## config.mk

```make
export PLATFORM = ihp-sg13g2
export DESIGN_NAME = xoodyak_squeeze
export DESIGN_NICKNAME = d
export VERILOG_FILES = /design/src/rtl/xoodyak_squeeze.sv
export SDC_FILE = /design/constraint.sdc
export NUM_CORES = 1
export LEC_CHECK = 0
export ABC_AREA = 1
export BUFFER_PORTS_ARGS = -buffer_cell sg13g2_buf_4
export CAP_MARGIN = 20
export CORE_AREA = 17 17 588 591
export DETAILED_ROUTE_END_ITERATION = 12
export DIE_AREA = 0 0 605 608
export GPL_ROUTABILITY_DRIVEN = 0
export SYNTH_ARGS = -nofsm -noshare
export SYNTH_HDL_FRONTEND = slang
export SYNTH_SLANG_ARGS = --single-unit
export TNS_END_PERCENT = 5
```

## constraint.sdc

```tcl
create_clock -name eph1 -period 1.4 [get_ports eph1]
set_input_delay 0.07 -clock eph1 [delete_from_list [all_inputs] [get_ports eph1]]
set_output_delay 0.07 -clock eph1 [all_outputs]
set_load 0.05 [all_outputs]
```

## src/rtl/xoodyak_squeeze.sv

```systemverilog
// Xoodyak Squeeze stage: Up(Cu=0x40) on the post-absorb state, then one
// Down(e,0x00)+Up(0x00) per further output block. The permutation is external
// and is reached through a perm_start / perm_done handshake.
//
// Ports
//   eph1, reset       clock (rising edge), asynchronous active-low reset
//   start             begin squeeze; sampled only while idle
//   sqz_blocks        number of output blocks (0 = no output, no permutation)
//   sqz_last_bytes    valid bytes in the final block (0 or >24 means 24)
//   state_in          post-absorb state, captured on an accepted start
//   sqz_to_permute    state handed to the permutation (always the work register)
//   perm_start        one-cycle permutation request
//   permute_to_sqz    permuted state, valid while perm_done=1
//   perm_done         permutation result valid
//   sqz_data          output block, trailing unused bytes of the final block zeroed
//   sqz_valid/ready   output stream handshake; sqz_last marks the final block
//   squeezed_state    final state, held until the next operation completes
//   sqz_complete      one-cycle pulse at the end of the operation
//   busy              high whenever the controller is not idle
module xoodyak_squeeze #(
  parameter int unsigned STATE_W = 384,
  parameter int unsigned RATE_W  = 192,
  parameter logic [7:0]  CU_SQZ  = 8'h40,
  parameter int unsigned LEN_W   = 8
) (
  input  logic               eph1,
  input  logic               reset,
  input  logic               start,
  input  logic [LEN_W-1:0]   sqz_blocks,
  input  logic [4:0]         sqz_last_bytes,
  input  logic [STATE_W-1:0] state_in,
  output logic [STATE_W-1:0] sqz_to_permute,
  output logic               perm_start,
  input  logic [STATE_W-1:0] permute_to_sqz,
  input  logic               perm_done,
  output logic [RATE_W-1:0]  sqz_data,
  output logic               sqz_valid,
  input  logic               sqz_ready,
  output logic               sqz_last,
  output logic [STATE_W-1:0] squeezed_state,
  output logic               sqz_complete,
  output logic               busy
);

  typedef enum logic [2:0] {IDLE, PREQ, PWAIT, OUT, DONE} state_t;

  localparam int unsigned        RATE_BYTES = RATE_W / 8;
  localparam logic [STATE_W-1:0] CU_MASK    = STATE_W'(CU_SQZ);
  // Down(e,0x00) pads 0x01 into byte 0, i.e. the low bit of the top byte.
  localparam logic [STATE_W-1:0] DOWN_PAD   = STATE_W'(1) << (STATE_W - 8);

  state_t             st;
  logic [STATE_W-1:0] work;
  logic [LEN_W-1:0]   rem;
  logic [4:0]         last_bytes;
  logic [4:0]         lb_norm;

  assign sqz_to_permute = work;
  assign lb_norm = (sqz_last_bytes == 5'd0 || sqz_last_bytes > 5'(RATE_BYTES))
                   ? 5'(RATE_BYTES) : sqz_last_bytes;

  // Rate slice of a state; on the final block, bytes at index >= lb are zeroed.
  function automatic logic [RATE_W-1:0] rate_block(input logic [STATE_W-1:0] s,
                                                   input logic final_blk,
                                                   input logic [4:0] lb);
    logic [RATE_W-1:0] blk;
    int unsigned       lbi;
    blk = s[STATE_W-1 -: RATE_W];
    lbi = 32'(lb);
    for (int unsigned i = 0; i < RATE_BYTES; i++) begin
      if (final_blk && i >= lbi) blk[RATE_W-1-8*i -: 8] = '0;
    end
    return blk;
  endfunction

  always_ff @(posedge eph1 or negedge reset) begin
    if (!reset) begin
      st             <= IDLE;
      work           <= '0;
      rem            <= '0;
      last_bytes     <= '0;
      perm_start     <= 1'b0;
      sqz_data       <= '0;
      sqz_valid      <= 1'b0;
      sqz_last       <= 1'b0;
      squeezed_state <= '0;
      sqz_complete   <= 1'b0;
      busy           <= 1'b0;
    end else begin
      perm_start   <= 1'b0;
      sqz_complete <= 1'b0;
      case (st)
        IDLE: begin
          if (start) begin
            busy <= 1'b1;
            if (sqz_blocks == '0) begin
              work         <= state_in;
              st           <= DONE;
              sqz_complete <= 1'b1;
            end else begin
              work       <= state_in ^ CU_MASK;
              rem        <= sqz_blocks;
              last_bytes <= lb_norm;
              st         <= PREQ;
              perm_start <= 1'b1;
            end
          end
        end
        PREQ: st <= PWAIT;
        PWAIT: begin
          if (perm_done) begin
            // Output block is formed from the incoming result so it is
            // registered and valid in the first OUT cycle.
            work      <= permute_to_sqz;
            st        <= OUT;
            sqz_valid <= 1'b1;
            sqz_data  <= rate_block(permute_to_sqz, rem == LEN_W'(1), last_bytes);
            sqz_last  <= (rem == LEN_W'(1));
          end
        end
        OUT: begin
          if (sqz_ready) begin
            sqz_valid <= 1'b0;
            sqz_data  <= '0;
            sqz_last  <= 1'b0;
            if (rem == LEN_W'(1)) begin
              st           <= DONE;
              sqz_complete <= 1'b1;
            end else begin
              rem        <= rem - LEN_W'(1);
              work       <= work ^ DOWN_PAD;
              st         <= PREQ;
              perm_start <= 1'b1;
            end
          end
        end
        DONE: begin
          squeezed_state <= work;
          st             <= IDLE;
          busy           <= 1'b0;
        end
        default: begin
          st   <= IDLE;
          busy <= 1'b0;
        end
      endcase
    end
  end

endmodule

```

==> results of run 1 <==
## sequential cells by signal, indices dropped and copies added, names as in the netlist
signal / count
squeezed_state: 384
sqz_to_permute: 384
sqz_data: 192
rem: 8
last_bytes: 5
st: 3
busy: 1
perm_start: 1
sqz_complete: 1
sqz_last: 1
sqz_valid: 1
## routing by layer
metal   vias to the layer above  wire length (um)
Metal5                        -              2320
Metal4                      187             27800
Metal3                     2504            167000
Metal2                    22000            174000
Metal1                    19900                 -
## worst min-delay path, stage by stage
cell and delay (ns):
dlygate4sd3_1 0.36, buf_4 0.08, nand2_2 0.04, nand2_2 0.03
## cell type report
| class | instances | area (um^2) | area share |
|---|---|---|---|
| diodes | 7 | 38.1 | 0.000293 |
| clock buffers | 177 | 8030 | 0.0618 |
| clock inverters | 2 | 12.7 | 0.0000978 |
| inverters | 124 | 720 | 0.00555 |
| multi-input cells | 2226 | 23500 | 0.181 |
| flip-flops and latches | 981 | 48100 | 0.370 |
| repair buffers | 3306 | 49500 | 0.381 |
## logic make-up (layout without fill, tap and decap cells)
kind of cell	count (synthesis)	in the layout	synth area share
other	0	7	0
multiplexers	383	383	0.0925
XOR/XNOR	1	1	0.000193
buffers and inverters	424	3609	0.0527
AND/OR/NAND/NOR	937	937	0.0967
AO/OA/AOI/OAI	905	905	0.119
flip-flops	981	981	0.639
## power groups by stage
stage	Combinational, uW	Clock [uW]	Sequential [uW]
5_1_grt	53700	29000	53600
3_5_place_dp	45000	0	53100
2_1_floorplan	12200	0	61900
6_report	51100	27900	53100
3_3_place_gp	44600	0	53000
4_1_cts	48100	27800	52900
## timing repair
action                     CTS  global route
gates resized for setup    107           262
setup endpoints to repair  366           511
hold endpoints to repair   603             0
pin swaps                   21            39
hold buffers               785             0
setup buffers               21            12
## through the flow
step | setup WS [ns] | TNS [ns] | power (uW) | instance area (um^2)
final | 0.0287 | 0 | 132000 | 130000
after global routing | -0.137 | -13.07 | 136000 | 130000
after CTS | -0.0614 | -2.50 | 129000 | 128000
after detailed placement | -0.136 | -4.76 | 98100 | 106000
after global placement | -0.0548 | -0.920 | 97600 | 106000
after floorplan | 0.140 | 0 | 74200 | 75200
## final timing paths
path | startpoint | endpoint | cells after the start | slack (ns)
worst min register to register | busy | busy | 2 | 0.29
worst min-delay path | permute_to_sqz[246] | sqz_data[54] | 4 | 0.21
max in group asynchronous | reset | squeezed_state[140] | 6 | 0.22
worst max register to register | st[1] | sqz_data[51] | 12 | 0.03
min in group asynchronous | reset | sqz_complete | 2 | 0.40
worst max-delay path | st[1] | sqz_data[51] | 12 | 0.03
## layout by cell type (no fill, tap or decap), drive strengths merged
master and count:
nand2b 1, and2 1, nand3 121, buf 2698
antennanp 7, nor2 39, o21ai 494, a21o 2
a22oi 385, inv 126, nand2 719, dfrbpq 981
mux2 383, xnor2 1, dlygate4sd3 785, nand4 5
nor4 1, nand3b 2, nor2b 42, a21oi 24
nor3 6
==> metrics.txt, run 1 <==
PortBufs=1750; final hold vios=0; worst vdd ir=16.4 mV; CP top delay family=simple AND/OR/NAND/NOR gates; violations in the final reports=max-fanout violations; outcome=complete, but fails checks; Max Slew Vio Count=0; share of the synthesized area in the top cell type=0.639; Least-Margin Pin Slew=0.516 ns; worst path bufs/invs=5; Clock Tree Buf Depth=4; Crit path largest cell delay=0.22 ns; Max-Cap Viols=0; vias in the first global route=44100; total global routing overflow=0; GR Util Metal3=0.204; Die Span X=605 um; number of cell rows=151; first drt pass iteration count=5; nature of the critical path endpoint=flop; Net Switching=44100 uW; Metal2 GRT Util=0.285; WS Path Type=flop to flop; Pint=88000 uW; Clk Latency, worst-skew pair=0.43 ns; DRC violations left=0; Logic pwr share=0.387; layout net count=7597; GRT Max-Usage Layer=Metal2; Total Routing Usage GR=0.124; Yosys reg bits=981; Required @ worst endpoint=1.70 ns; Static Leak=13.8 uW; GRT Metal4 Usage=0.0152; fillcell total=18700; num tapcells=0; RSZ-0062 raised after global routing=true; Die ar.=368000 um^2; hold_ws=0.207 ns; largest net degree at the start of global routing=17; Root Buffer=buf_16; CP Launch Type=flop; final core occ=0.399; Max Freq=729 MHz; pins over their fanout limit=1; Routed WL=371000 um; CTS tree=done; post-route antenna net violation count=0; routed vias/inst=6.53; sequence of cells on the critical path=nand2_2 -> nor2_2 -> buf_1 -> nand2_2 -> buf_8 -> inv_8 -> nand3_1 -> buf_4 -> nand2_2 -> buf_8 -> nand2_2 -> nand2_2; global-route wire length before repair=482000 um; largest area contributor in the netlist=dfrbpq_1; period utilisation layout=0.979; Non-Filler Instances=6823; Unique masters post-synth=30; TritonCTS buffer count=172; # setup viols final=0; Clock power frac=0.211; Final min period=1.37 ns; most numerous cell in the Yosys netlist=dfrbpq_1; antenna violations before repair=47; drt wl/cell=54.4 um; Slew headroom=0.794; sw frac=0.334; share of cells above drive strength 1=0.369; arrival time at the worst endpoint=1.67 ns; total number of yosys warnings=1; initial core utilization=0.231; syn nets=4417; Most used DFF post-synth=dfrbpq_1; Seq pwr share=0.402; Synth Cell Area=75200 um^2; Avg Inst Size Synth=20.7 um^2; Syn-to-layout area delta=72.7%; commonest cells in the netlist=dfrbpq_1 (981), nand2_1 (695), o21ai_1 (494), a22oi_1 (385), mux2_1 (383); synth top area cells=dfrbpq_1 (64%), mux2_1 (9.2%), nand2_1 (6.7%), o21ai_1 (6.0%), a22oi_1 (5.6%); Reg clk slew, reported paths=0.03 ns; Pwr Density=1020 nW/um^2; vias=44500; clock sinks=981; Seq/Total Area, Yosys=0.639; most used cell, CP=nand2_2; Die Ht=608 um; min-delay worst type=input pin to flop; worst-path fanout max=8; Setup Skew=0.0218 ns; Placeable Area=326000 um^2; Syn Inst Count=3631; DR iter-0 viols=3837; htree depth=5; post-detail-place hpwl=309000 um; io pins=1751; CP max stage cell=dfrbpq_1; dpl cells=5820
Note: power is estimated with default switching activity, not from simulation.
==> run 2: changes to the inputs <==
Settings changed: CTS_CLUSTER_SIZE from default to 8, MAX_ROUTING_LAYER from default to Metal4.
==> run 2 against run 1 <==
Effect of this change:
- the flow still finishes with violations (max-fanout violations)
- cell count is 0.40% higher
- utilization hardly changed
- combinational power hardly changed
- non-clock buffer count is 3 higher
- count of clock-buffer cells in the layout stayed put
- clock skew is 0.0030 ns higher
- critical path depth stayed put
- flip-flop and latch count stayed put
- fmax is 0.73% lower
- critical path type unchanged
- largest power group unchanged
- highest routed layer is now Metal4
==> metrics.txt, run 2 (same netlist as run 1, synthesis figures left out) <==
outcome=complete, but fails checks; violations in the final reports=max-fanout violations; Metal4 wire len=26500 um (-4.7%); arrival time at the worst endpoint=1.68 ns (about the same); global-route wire length before repair=486000 um (+0.78%); Static Leak=13.8 uW (about the same); Least-Margin Pin Slew=0.498 ns (-0.0186 ns); DR iter-0 viols=3986 (+3.9%); PortBufs=1750 (unchanged); Final min period=1.38 ns (+0.0100 ns); hold_ws=0.204 ns (-0.00349 ns); FF-to-FF setup slack=0.02 ns (about the same); final hold vios=0 (unchanged); pins over their fanout limit=1 (unchanged); TNS Setup=0 ns (unchanged); CTS tree=done; Post-Place Cell Area=106000 um^2 (unchanged); min-delay worst type=input pin to flop; io pins=1751 (unchanged); post-route setup slack=0.0187 ns (-0.0100 ns); Max Slew Vio Count=0 (unchanged); share of cells above drive strength 1=0.368 (-0.00119); first drt pass iteration count=5 (unchanged); Clock power frac=0.211 (about the same); Placeable Area=326000 um^2 (unchanged); TritonCTS buffer count=172 (unchanged); Metal2 GRT Util=0.289 (+0.00381); period utilisation layout=0.987 (+0.00717); Metal2 Wirelength=175000 um (+0.89%); most frequent cells in the layout=buf_4 (1813), dfrbpq_1 (975), dlygate4sd3_1 (785), nand2_1 (605), o21ai_1 (494); num tapcells=0 (unchanged); Clock Tree Buf Depth=4 (unchanged); nature of the critical path endpoint=flop; number of cell rows=151 (unchanged); Die Span X=605 um (unchanged); worst-path fanout max=8 (unchanged); DRC violations left=0 (unchanged); Design Area, Final=130000 um^2 (about the same); Pint=87800 uW (-0.26%); clock sinks=981 (unchanged); Tot Pwr=132000 uW (-0.13%); Reg clk slew, reported paths=0.03 ns (about the same); Logic pwr share=0.386 (about the same); total global routing overflow=0 (unchanged); Clk Latency, worst-skew pair=0.44 ns (about the same); Total Routing Usage GR=0.172 (+0.0475); Max Freq=724 MHz (-0.73%); GRT Max-Usage Layer=Metal2; vias in the first global route=44300 (+0.58%); Routed WL=372000 um (+0.27%); WS Path Type=flop to flop; layout net count=7600 (+0.039%); routed vias/inst=6.55 (+0.26%); post-route antenna net violation count=0 (unchanged); post-detail-place hpwl=309000 um (unchanged); Required @ worst endpoint=1.70 ns (about the same); GR Util Metal3=0.206 (+0.00202); sw frac=0.335 (+0.000880); vias=44800 (+0.65%); Syn-to-layout area delta=72.7% (about the same); antenna violations before repair=45 (-4.3%); GRT Metal4 Usage=0.0119 (-0.00335); length of routed Metal3 wiring=170000 um (+1.8%); Slew headroom=0.802 (+0.00743); Max-Cap Viols=0 (unchanged); CP Launch Type=flop; worst vdd ir=16.2 mV (-1.2%); Die ar.=368000 um^2 (unchanged); Pwr Density=1020 nW/um^2 (-0.12%); # setup viols final=0 (unchanged); largest net degree at the start of global routing=17 (unchanged); most common cell after layout, fill and taps aside=buf_4; htree depth=5 (unchanged); DP Worst Slack=-0.136 ns (unchanged); Setup Skew=0.0248 ns (+0.00302 ns); Die Ht=608 um (unchanged); Seq pwr share=0.403 (about the same); RSZ-0062 raised after global routing=true; drt wl/cell=54.3 um (-0.13%); Net Switching=44200 uW (+0.14%); initial core utilization=0.231 (unchanged); Root Buffer=buf_16
run 2: cell types whose count changed in the layout (fill, tap and decap cells not counted), sizes merged:
cell	change
antennanp	+24
buf	+3
run 2: timing repair:
item / CTS / global route
gates resized for setup: 107 / 244
endpoints found under the hold margin: 603 / 0
setup endpoints to repair: 366 / 517
cloned: 0 / 0
hold buffers: 785 / 0
pin swaps: 21 / 39
setup buffers: 21 / 15
run 2: critical path: stages, from the launching register on:
cell      delay, ns
dfrbpq_1       0.22
nand2_2        0.09
nor2_2         0.14
buf_1          0.11
nand2_2        0.10
buf_8          0.11
inv_8          0.03
nand3_1        0.11
buf_4          0.12
nand2_2        0.04
buf_8          0.10
nand2_2        0.05
nand2_1        0.03
run 2: final cells by class:
| class | instances | area [um^2] |
|---|---|---|
| sequential | 981 | 48100 |
| antenna | 31 | 169 |
| fill | 18700 | 196000 |
| multi-input combinational | 2226 | 23500 |
| clock inverter | 2 | 12.7 |
| clock buffer | 177 | 8030 |
| timing repair buffer | 3309 | 49300 |
| inverter | 124 | 720 |
run 2: power by group through the flow:
stage	logic (uW)	clock network [uW]	registers, uW
2_1_floorplan	12200	0	61900
3_5_place_dp	45000	0	53100
4_1_cts	48100	27800	52900
3_3_place_gp	44600	0	53000
5_1_grt	53500	29000	53600
6_report	50900	27900	53100
run 2: layer usage:
layer   share of wire  up-vias
Metal1              -    19900
Metal2           0.47    22400
Metal3           0.46     2540
Metal4          0.071        0
Metal5              0        -
run 2: final timing paths:
check / startpoint / end / cells past startpoint
worst max-delay path: st[1] / sqz_data[50] / 12
worst min-delay path: permute_to_sqz[246] / sqz_data[54] / 4
worst max register to register: st[1] / sqz_data[50] / 12
worst min register to register: busy / busy / 2
max in group asynchronous: reset / squeezed_state[150] / 6
min in group asynchronous: reset / sqz_complete / 2
run 2: per-stage QoR:
stage          utilization  std cells
2_1_floorplan            -       3631
3_3_place_gp         0.326       5815
3_5_place_dp         0.326       5820
4_1_cts              0.393       6805
5_1_grt              0.399       6847
6_report             0.399       6850
==> run 3: changes to the inputs <==
Settings changed: ABC_AREA 1 to default, CORE_AREA 17 17 588 591 to 17 17 579 582, DIE_AREA 0 0 605 608 to 0 0 596 599, TNS_END_PERCENT 5 to default.
==> run 3 against run 2 <==
Effect of this change:
- the run ends with max-fanout violations, negative setup slack unresolved
- die area shrank 2.9%
- power decreased by 6.3%
- utilization rose by 2.3 points
- largest cell class unchanged
==> metrics.txt, run 3 <==
Max Freq=673 MHz (-7.1%); most numerous cell in the Yosys netlist=dfrbpq_1; vias in the first global route=47000 (+6.1%); io pins=1751 (unchanged); post-route antenna net violation count=0 (unchanged); antenna violations before repair=35 (-22%); TNS Setup=-2.98 ns (-2.98 ns); total global routing overflow=0 (unchanged); max layer used=Metal4; commonest cells in the netlist=dfrbpq_1 (981), nand2_1 (634), o21ai_1 (604), a21oi_1 (396), inv_1 (396); Yosys reg bits=981 (unchanged); clock sinks=981 (unchanged); total number of yosys warnings=1 (unchanged); Most used DFF post-synth=dfrbpq_1; final hold vios=0 (unchanged); Avg Inst Size Synth=18.6 um^2 (-10%); arrival time at the worst endpoint=1.78 ns (+0.10 ns); most frequent cells in the layout=buf_4 (1831), dfrbpq_1 (978), dlygate4sd3_1 (789), nand2_1 (632), o21ai_1 (604); PortBufs=1750 (unchanged); routed vias/inst=6.36 (-2.8%); synth top area cells=dfrbpq_1 (61%), mux2_1 (9.0%), o21ai_1 (7.0%), nand2_1 (5.8%), a21oi_1 (4.6%); Placeable Area=314000 um^2 (-3.6%); drt wl/cell=49.2 um (-9.3%); Metal2 Wirelength=180000 um (+2.4%); Slew headroom=0.850 (+0.0488); Static Leak=12.8 uW (-6.9%); Total Routing Usage GR=0.175 (+0.00298); Clk Latency, worst-skew pair=0.43 ns (about the same); Pwr Density=933 nW/um^2 (-8.2%); outcome=complete, but fails checks; htree depth=5 (unchanged); CP Launch Type=flop; Syn-to-layout area delta=68.5%; Die ar.=357000 um^2 (-2.9%); number of cell rows=148 (-2.0%); dpl cells=6487 (+11%); Final min period=1.49 ns (+0.105 ns); Die Span X=596 um (-1.5%); worst-path fanout max=8 (unchanged); sequence of cells on the critical path=nor4_2 -> nand4_1 -> buf_4 -> buf_1 -> buf_8 -> buf_2 -> o21ai_1 -> buf_8 -> o21ai_1; Unique masters post-synth=29 (-3.3%); DRC violations left=0 (unchanged); period utilisation layout=1.06 (+0.0752); WS Path Type=flop to flop; layout net count=8263 (+8.7%); CTS tree=done; Required @ worst endpoint=1.69 ns (about the same); Max Slew Vio Count=0 (unchanged); Routed WL=369000 um (-0.64%); worst vdd ir=19.0 mV (+17%); nature of the critical path endpoint=flop; pins over their fanout limit=1 (unchanged); TritonCTS buffer count=173 (+0.58%); RSZ-0062 raised after global routing=true; DR iter-0 viols=4264 (+7.0%); initial core utilization=0.251 (+0.0198); share of cells above drive strength 1=0.327 (-0.0408); CP max stage cell=nand4_1; Least-Margin Pin Slew=0.375 ns (-0.122 ns); Crit path largest cell delay=0.23 ns (about the same); Metal4 wire len=23500 um (-11%); violations in the final reports=max-fanout violations, negative setup slack; post-route setup slack=-0.0866 ns (-0.105 ns); first drt pass iteration count=5 (unchanged); Clock Tree Buf Depth=4 (unchanged); most common cell after layout, fill and taps aside=buf_4; share of the synthesized area in the top cell type=0.611 (-0.0289); Non-Filler Instances=7507 (+9.6%); Seq/Total Area, Yosys=0.611 (-0.0289); Root Buffer=buf_16; largest area contributor in the netlist=dfrbpq_1; largest net degree at the start of global routing=17 (unchanged); min-delay worst type=input pin to flop; Max-Cap Viols=0 (unchanged); # setup viols final=95 (+95); Die Ht=599 um (-1.5%); DP Worst Slack=-0.304 ns (-0.168 ns); post-detail-place hpwl=305000 um (-1.4%); Setup Skew=0.0209 ns (-0.00389 ns); length of routed Metal3 wiring=166000 um (-2.2%); Reg clk slew, reported paths=0.03 ns (about the same); Syn Inst Count=4231 (+17%); hold_ws=0.207 ns (+0.00354 ns); num tapcells=0 (unchanged); vias=47800 (+6.5%); syn nets=5017 (+14%); Synth Cell Area=78700 um^2 (+4.7%); global-route wire length before repair=489000 um (+0.59%)
[run 3: cell types whose count changed after synthesis, moves of 21 or more]
cell | previous run | this run
buf_1 | 117 | 146
nand2_2 | 24 | 0
nand2_1 | 695 | 634
o21ai_1 | 494 | 604
buf_4 | 51 | 21
buf_2 | 100 | 162
nor2b_1 | 41 | 6
buf_8 | 32 | 11
nor3_1 | 4 | 389
inv_1 | 118 | 396
nand3_1 | 121 | 5
a22oi_1 | 385 | 8
a21oi_1 | 23 | 396
[run 3: cells by family (layout without fill, tap and decap cells)]
group	after synthesis	in the layout	synth area share
AND/OR/NAND/NOR	1099	1099	0.113
AO/OA/AOI/OAI	1020	1020	0.118
flip-flops	981	981	0.611
buffers and inverters	739	3991	0.0679
multiplexers	392	392	0.0904
other	0	24	0
[run 3: cell type report]
class / count / area, um^2
Fill cell: 17900 / 182000
Clock inverter: 3 / 20.0
Timing Repair Buffer: 3413 / 48500
Clock buffer: 178 / 8070
Antenna cell: 24 / 131
Inverter: 397 / 2170
Sequential cell: 981 / 48100
Multi-Input combinational cell: 2511 / 25700
[run 3: where the power goes]
part	total [uW]	switching, uW	internal, uW
clock	28000	9500	18500
sequential	51700	4340	47400
combinational	43900	27500	16500
[run 3: layer usage]
layer   up-vias  GRT usage
Metal1    21500          -
Metal2    23900      0.299
Metal3     2335      0.205
Metal4        0     0.0127
Metal5        -          -
[run 3: metrics by stage]
stage               instance area (um^2)  power, uW  utilization
global route                      133000     128000        0.422
detailed placement                110000      92800        0.351
CTS                               131000     122000        0.418
finish                            133000     124000        0.422
global placement                  110000      92100        0.350
floorplan                          78700      70700            -
[run 3: repair_timing]
item,4_1_cts,5_1_grt
setup endpoints to repair,134,417
hold endpoints to repair,599,0
pin swaps,15,48
resized for setup,29,149
hold buffers,789,0
setup buffers,5,26
[run 3: worst paths after layout]
path,cells past startpoint,to,start,slack (ns)
max in group asynchronous,6,sqz_to_permute[197],reset,0.23
hold / removal,4,sqz_data[183],permute_to_sqz[375],0.21
hold reg to reg,1,busy,st[2],0.28
setup / recovery,9,sqz_data[79],rem[3],-0.09
setup reg to reg,9,sqz_data[79],rem[3],-0.09
min in group asynchronous,2,squeezed_state[249],reset,0.32
[run 3: worst max-delay path, delay by kind of cell (launching register included)]
kind	cells	cell delay, ns
AOI/OAI and AO/OA	2	0.20
buffers and inverters	5	0.53
DFF	1	0.18
and+or+nand+nor	2	0.43
